### config.mk
export PLATFORM = asap7
export DESIGN_NAME = carrd_vrf_writer
export DESIGN_NICKNAME = d
export VERILOG_FILES = /design/src/rtl/carrd_pkg.sv /design/src/rtl/carrd_wb_fifo.sv /design/src/rtl/carrd_vrf_writer.sv
export SDC_FILE = /design/constraint.sdc
export NUM_CORES = 2
export LEC_CHECK = 0
export BUFFER_PORTS_ARGS = -buffer_cell BUFx3_ASAP7_75t_R
export CAP_MARGIN = 10
export CORE_MARGIN = 3
export CORE_UTILIZATION = 35
export CORNER = TC
export CTS_BUF_LIST = BUFx8_ASAP7_75t_R
export DETAILED_ROUTE_END_ITERATION = 16
export HOLD_SLACK_MARGIN = 10.0
export PLACE_DENSITY_LB_ADDON = 0.05
export SLEW_MARGIN = 0
export SYNTH_ARGS = -nofsm -noshare
export SYNTH_HDL_FRONTEND = slang
export SYNTH_SLANG_ARGS = --single-unit
### constraint.sdc
# times in ps, capacitances in fF
create_clock -name clk -period 267 [get_ports clk]
set_input_delay 53.4 -clock clk [delete_from_list [all_inputs] [get_ports clk]]
set_output_delay 53.4 -clock clk [all_outputs]
set_load 1 [all_outputs]
### src/rtl/carrd_pkg.sv
// Shared types and constants for the CARRD writeback path (carrd_vrf_writer, carrd_wb_fifo).
package carrd_pkg;

  localparam int CARRD_BEATS      = 4;
  localparam int CARRD_BEAT_W     = 128;
  localparam int CARRD_REG_ADDR_W = 5;
  localparam int CARRD_DATA_W     = CARRD_BEATS * CARRD_BEAT_W;

  typedef struct packed {
    logic                        v_en;
    logic                        x_en;
    logic [CARRD_REG_ADDR_W-1:0] dest;
    logic [CARRD_DATA_W-1:0]     data;
  } wb_entry_t;

  typedef enum logic {
    IDLE,
    BEAT
  } wb_state_t;

  function automatic logic [CARRD_BEAT_W-1:0] beat_slice(input logic [CARRD_DATA_W-1:0] data,
                                                         input logic [1:0]              beat);
    return data[beat*CARRD_BEAT_W +: CARRD_BEAT_W];
  endfunction

endpackage

### src/rtl/carrd_wb_fifo.sv
// Synchronous FIFO of writeback entries; when empty, a same-cycle push falls through to head
// so the writer can start a sequence on the cycle after acceptance.
module carrd_wb_fifo
  import carrd_pkg::*;
#(
  parameter int FIFO_DEPTH = 2
) (
  input  logic      clk,
  input  logic      rst,
  input  logic      push,
  input  wb_entry_t din,
  input  logic      pop,
  output wb_entry_t head,
  output logic      avail,
  output logic      full,
  output logic      empty
);

  localparam int AW = (FIFO_DEPTH > 1) ? $clog2(FIFO_DEPTH) : 1;

  logic [AW:0] wr_ptr_q, wr_ptr_d;
  logic [AW:0] rd_ptr_q, rd_ptr_d;
  wb_entry_t   mem_q [FIFO_DEPTH];
  wb_entry_t   mem_d [FIFO_DEPTH];
  logic        do_push, do_pop;

  always_comb begin
    empty = (wr_ptr_q == rd_ptr_q);
    full  = (wr_ptr_q[AW] != rd_ptr_q[AW]) && (wr_ptr_q[AW-1:0] == rd_ptr_q[AW-1:0]);
    avail = !empty || push;
    head  = empty ? din : mem_q[rd_ptr_q[AW-1:0]];
  end

  // A push and pop into an empty FIFO is a pure pass-through: no storage, no pointer motion.
  always_comb begin
    do_pop   = pop && !empty;
    do_push  = push && !full && !(empty && pop);
    wr_ptr_d = wr_ptr_q + {{AW{1'b0}}, do_push};
    rd_ptr_d = rd_ptr_q + {{AW{1'b0}}, do_pop};
    mem_d    = mem_q;
    if (do_push) begin
      mem_d[wr_ptr_q[AW-1:0]] = din;
    end
  end

  always_ff @(posedge clk) begin
    if (rst) begin
      wr_ptr_q <= '0;
      rd_ptr_q <= '0;
    end else begin
      wr_ptr_q <= wr_ptr_d;
      rd_ptr_q <= rd_ptr_d;
    end
  end

  always_ff @(posedge clk) begin
    mem_q <= mem_d;
  end

endmodule

### src/rtl/carrd_vrf_writer.sv
// Serialises buffered 512-bit writeback entries into 4 x 128-bit VRF beats plus an XRF write.
// Optional CARRD_WB_BYPASS_EN: idle/empty entries issue beat 0 in the push cycle.
module carrd_vrf_writer
  import carrd_pkg::*;
#(
  parameter int FIFO_DEPTH = 2
) (
  input  logic         clk,
  input  logic         rst,
  input  logic         wb_v_wr_en,
  input  logic         wb_x_wr_en,
  input  logic [4:0]   wb_dest,
  input  logic [127:0] wb_data_1,
  input  logic [127:0] wb_data_2,
  input  logic [127:0] wb_data_3,
  input  logic [127:0] wb_data_4,
  output logic         wb_ready,
  output logic         vrf_wr_en,
  output logic [4:0]   vrf_wr_addr,
  output logic [1:0]   vrf_wr_beat,
  output logic [127:0] vrf_wr_data,
  output logic         xrf_wr_en,
  output logic [4:0]   xrf_wr_addr,
  output logic [31:0]  xrf_wr_data,
  output logic         busy
);

  wb_entry_t in_entry, head, cur_q, cur_d;
  wb_state_t state_q, state_d;
  logic [1:0] beat_q, beat_d;
  logic fifo_full, fifo_empty, fifo_avail, fifo_push, fifo_pop;
  logic accept, bypass_hit, last_beat;

  always_comb begin
    in_entry.v_en = wb_v_wr_en;
    in_entry.x_en = wb_x_wr_en;
    in_entry.dest = wb_dest;
    in_entry.data = {wb_data_4, wb_data_3, wb_data_2, wb_data_1};
  end

  assign wb_ready = !fifo_full;
  assign accept   = (wb_v_wr_en || wb_x_wr_en) && wb_ready;

`ifdef CARRD_WB_BYPASS_EN
  assign bypass_hit = accept && (state_q == IDLE) && fifo_empty;
`else
  assign bypass_hit = 1'b0;
`endif

  assign fifo_push = accept && !bypass_hit;
  assign last_beat = !cur_q.v_en || (beat_q == 2'(CARRD_BEATS - 1));
  assign busy      = !fifo_empty || (state_q == BEAT);

  carrd_wb_fifo #(
    .FIFO_DEPTH(FIFO_DEPTH)
  ) u_fifo (
    .clk  (clk),
    .rst  (rst),
    .push (fifo_push),
    .din  (in_entry),
    .pop  (fifo_pop),
    .head (head),
    .avail(fifo_avail),
    .full (fifo_full),
    .empty(fifo_empty)
  );

  always_ff @(posedge clk) begin
    if (rst) begin
      state_q <= IDLE;
      beat_q  <= '0;
    end else begin
      state_q <= state_d;
      beat_q  <= beat_d;
    end
  end

  always_ff @(posedge clk) begin
    cur_q <= cur_d;
  end

  always_comb begin
    state_d  = state_q;
    beat_d   = beat_q;
    cur_d    = cur_q;
    fifo_pop = 1'b0;
    case (state_q)
      IDLE: begin
        if (bypass_hit) begin
          // Beat 0 already went out this cycle; x-only entries are finished.
          if (in_entry.v_en) begin
            state_d = BEAT;
            beat_d  = 2'd1;
            cur_d   = in_entry;
          end
        end else if (fifo_avail) begin
          state_d  = BEAT;
          beat_d   = 2'd0;
          cur_d    = head;
          fifo_pop = 1'b1;
        end
      end
      BEAT: begin
        if (!last_beat) begin
          beat_d = beat_q + 2'd1;
        end else if (fifo_avail) begin
          beat_d   = 2'd0;
          cur_d    = head;
          fifo_pop = 1'b1;
        end else begin
          state_d = IDLE;
          beat_d  = 2'd0;
        end
      end
      default: begin
        state_d = IDLE;
        beat_d  = 2'd0;
      end
    endcase
  end

  always_comb begin
    vrf_wr_en   = 1'b0;
    vrf_wr_addr = '0;
    vrf_wr_beat = '0;
    vrf_wr_data = '0;
    xrf_wr_en   = 1'b0;
    xrf_wr_addr = '0;
    xrf_wr_data = '0;
    if (state_q == BEAT) begin
      vrf_wr_en   = cur_q.v_en;
      vrf_wr_addr = cur_q.dest;
      vrf_wr_beat = beat_q;
      vrf_wr_data = beat_slice(cur_q.data, beat_q);
      xrf_wr_en   = cur_q.x_en && (beat_q == 2'd0);
      xrf_wr_addr = cur_q.dest;
      xrf_wr_data = cur_q.data[31:0];
    end else if (bypass_hit) begin
      vrf_wr_en   = in_entry.v_en;
      vrf_wr_addr = in_entry.dest;
      vrf_wr_data = beat_slice(in_entry.data, 2'd0);
      xrf_wr_en   = in_entry.x_en;
      xrf_wr_addr = in_entry.dest;
      xrf_wr_data = in_entry.data[31:0];
    end
  end

endmodule
==> key figures <==
Status
  – Status: finished with violations
  – Failing checks: slew limit, setup timing

Detailed routing
  – Drt pass-1 iters: 4
  – Drt drc: 0
  – Via count: 93.3k
  – WL per Instance: 3.22 µm
  – Detailed Route Iter0 Violations: 1,629
  – Antenna violation net count after detailed routing: 0
  – WL final: 38.7 mm
  – Vias/cell: roughly 7.8

Flow run
  – Max Cap Viol: 0

Place
  – Post-Place Setup Slack: -79.5 ps
  – Buffers added on ports: just under 700
  – Final GP Congestion: 0.592
  – Detailed placement HPWL: 27.2 mm
  – Placed inst area: 1180 µm²

Min path
  – Type of the most critical hold path: in2reg

CTS
  – Worst-path clk slew: 16 ps
  – Inserted Clock Buffers: roughly 200
  – CTS tree: done
  – Insertion delay to the later sink of the worst-skew pair: 131 ps
  – Root buffer cell: BUFx8
  – H-Tree Depth: 4
  – Clk sinks: 1,564
  – Max Buffers Root-to-Sink: 4

Die
  – Starting Density: 35.3%
  – Die W: just over 60 µm
  – Die ar.: 3820 µm²
  – FP Rows: about 210
  – Die height: 61.8 µm
  – I/O pin count: between 600 and 700
  – Core Region: roughly 3000 µm²

Yosys
  – Top-area cell type share of the netlist area: 41.9%
  – Primary FF master, synth: DFFHQNx1
  – Yosys top cell by area: DFFHQNx1
  – Most numerous cell in the Yosys netlist: DFFHQNx1
  – Synthesis Warnings: 1
  – Ys async rst share: 0%
  – #FFs+latches synth: 1,564
  – Top post-synthesis cells by count: 1,564 x DFFHQNx1, 1,296 x NAND2x1, 1,038 x OAI22x1
  – Post-synthesis cell area: 1090 µm²
  – Syn nets: 8,543
  – Sequential element share of the synthesized area: 41.9%
  – Post-Syn Instances: 8,022
  – Synth unique cells: 30
  – Synth top area cells: DFFHQNx1 42%, OAI22x1 14%, NAND2x1 10%, AOI22x1 6.9%, OA21x2 6.1%
  – Avg Inst Size Synth: 0.136 µm²

Power
  – Peak supply drop: 18,200 µV
  – Cell Pwr Density: 36,100 nW/µm²
  – Static Leakage: 1230 nW

Critical path
  – Worst Path Arrival: 412 ps
  – CP Launch Type: flip-flop
  – Cell Chain, Critical Path: BUFx12f > BUFx6f > BUFx12f > NAND2x1 > OA211x2 > OA21x2 > BUFx3
  – Data required time at the worst endpoint: 214 ps
  – Cell mode on critical path: BUFx12f
  – CP peak stage delay: 81 ps
  – Kind of critical path: reg2out
  – CP max-delay cell: DFFHQNx3
  – CP Capture Type: output pin
  – CP max FO: 11

STA
  – RSZ-0062 raised after global routing: yes
  – Min cycle time layout: approximately 470 ps
  – Slew Limit Fails: 27
  – Slew headroom: -2.68%
  – Period utilization: 174%
  – Final hold violation count: 0
  – Final worst setup slack: -198 ps
  – F_max: 2150 MHz
  – # setup viols final: 1,740
  – Worst-margin pin slew: between 300 and 400 ps
  – Clock skew: around 8.3 ps

Layout
  – Final instance area: 1420 µm²
  – Fill cells: 15.9k
  – Area grow syn2layout: 30.6%
  – FF+latch area: approximately 460 µm²
  – Fin nets: 11.8k
  – Area of the multi-input gates: 537 µm²
  – Diode count: 0
  – Fraction of layout cells with a size suffix above 1: 44.5%

Global route
  – Largest net degree at the start of global routing: between 100 and 150
  – Grt total ovfl: 0
  – First-pass GRT wire length: 53.1 mm
  – Total track usage: 11.4%
  – Vias in the first global route: 78.6k
cell usage in the layout, fill, tap and decap left out, types with 4 or more instances in the layout:
cell,netlist,routed
INVx4,0,4
DFFHQNx3,0,4
BUFx8,0,247
INVx2,0,10
OA21x2,650,650
INVx1,781,852
NAND2x2,2,29
BUFx6f,7,271
BUFx24,0,14
OA211x2,257,257
BUFx3,149,921
OAI22x1,1038,1038
AOI22x1,517,517
AO21x1,520,520
NOR2x1,40,39
XOR2x2,4,4
BUFx10,0,32
BUFx12f,10,27
BUFx2,625,2568
DFFHQNx1,1564,1559
NAND2x1,1296,1269
AND2x2,5,5
BUFx4f,12,9
AOI21x1,5,5
INVx3,0,4
AND3x1,521,520
worst paths after layout:
kind | startpoint | endpoint | slack [ps] | cells after the start
setup / recovery | beat_q[0]$_SDFFE_PP0P_ | vrf_wr_data[68] | -198 | 7
setup reg to reg | u_fifo.rd_ptr_q[0]$_SDFF_PP0_ | cur_q[166]$_DFFE_PP_ | -150 | 6
hold reg to reg | cur_q[488]$_DFFE_PP_ | cur_q[488]$_DFFE_PP_ | 52 | 1
hold / removal | wb_data_3[92] | u_fifo.mem_q[867]$_DFFE_PP_ | 24 | 7
logic make-up after synthesis:
logic type	Yosys count	synth area share [%]
flops	1564	41.9
compound gates	2991	33.9
buf+inv	1586	9.00
simple gates	1875	15.1
xor+xnor	6	0.0897
layer usage:
metal  vias to the layer above  wire length, µm  GRT usage (%)
M1                       34400                -              -
M2                       52900            17400           29.6
M3                        5086            16200           19.7
M4                         820             3730           3.95
M5                           4             1450           2.72
M6                           0               26              0
M7                           -                0              0
stage by stage:
stage	setup TNS (ps)	std cells	hold WS (ps)	power, mW	utilization [%]
2_1_floorplan	-29827	8022	48.1	38.9	-
3_3_place_gp	-91167	9083	51.7	44.7	38.2
3_5_place_dp	-93468	9083	52.1	44.8	38.2
4_1_cts	-124430	11300	-69.5	51.1	44.2
5_1_grt	-149672	12000	10.1	53.2	46.1
6_report	-134736	12000	23.8	51.4	46.1
what timing repair did:
| action | in CTS | in global routing |
|---|---|---|
| hold buffers | 1887 | 681 |
| endpoints found under the hold margin | 1564 | 626 |
| setup buffers | 3 | 8 |
| gates resized for setup | 27 | 108 |
| gates cloned | 0 | 15 |
| pin swaps | 18 | 59 |
| endpoints found under the setup margin | 1740 | 1740 |
cell type report:
class / count / share of cell area, %
clock inverters: 92 / 0.337
multi-input cells: 4872 / 37.8
flip-flops and latches: 1564 / 32.1
repair buffers: 3844 / 23.1
clock buffers: 247 / 3.04
well taps: 617 / 1.27
inverters: 781 / 2.41
worst max-delay path: cells and delay by family, from the launching register on:
kind            cells  cell delay (ps)
flops               1               81
compound gates      2               65
buf+inv             4              103
simple gates        1               11
power breakdown:
group	total, mW	internal, mW	leakage (nW)	switching [mW]
clock	5.84	3.19	62.3	2.65
sequential	16.4	14.0	359	2.40
combinational	29.2	12.8	806	16.4
flip-flops by register name, indices dropped and copies added (netlist names):
signal,cells
u_fifo.mem_q,1038
cur_q,519
beat_q,2
u_fifo.rd_ptr_q,2
u_fifo.wr_ptr_q,2
state_q,1
No activity file was read; power rests on OpenSTA's default activity.
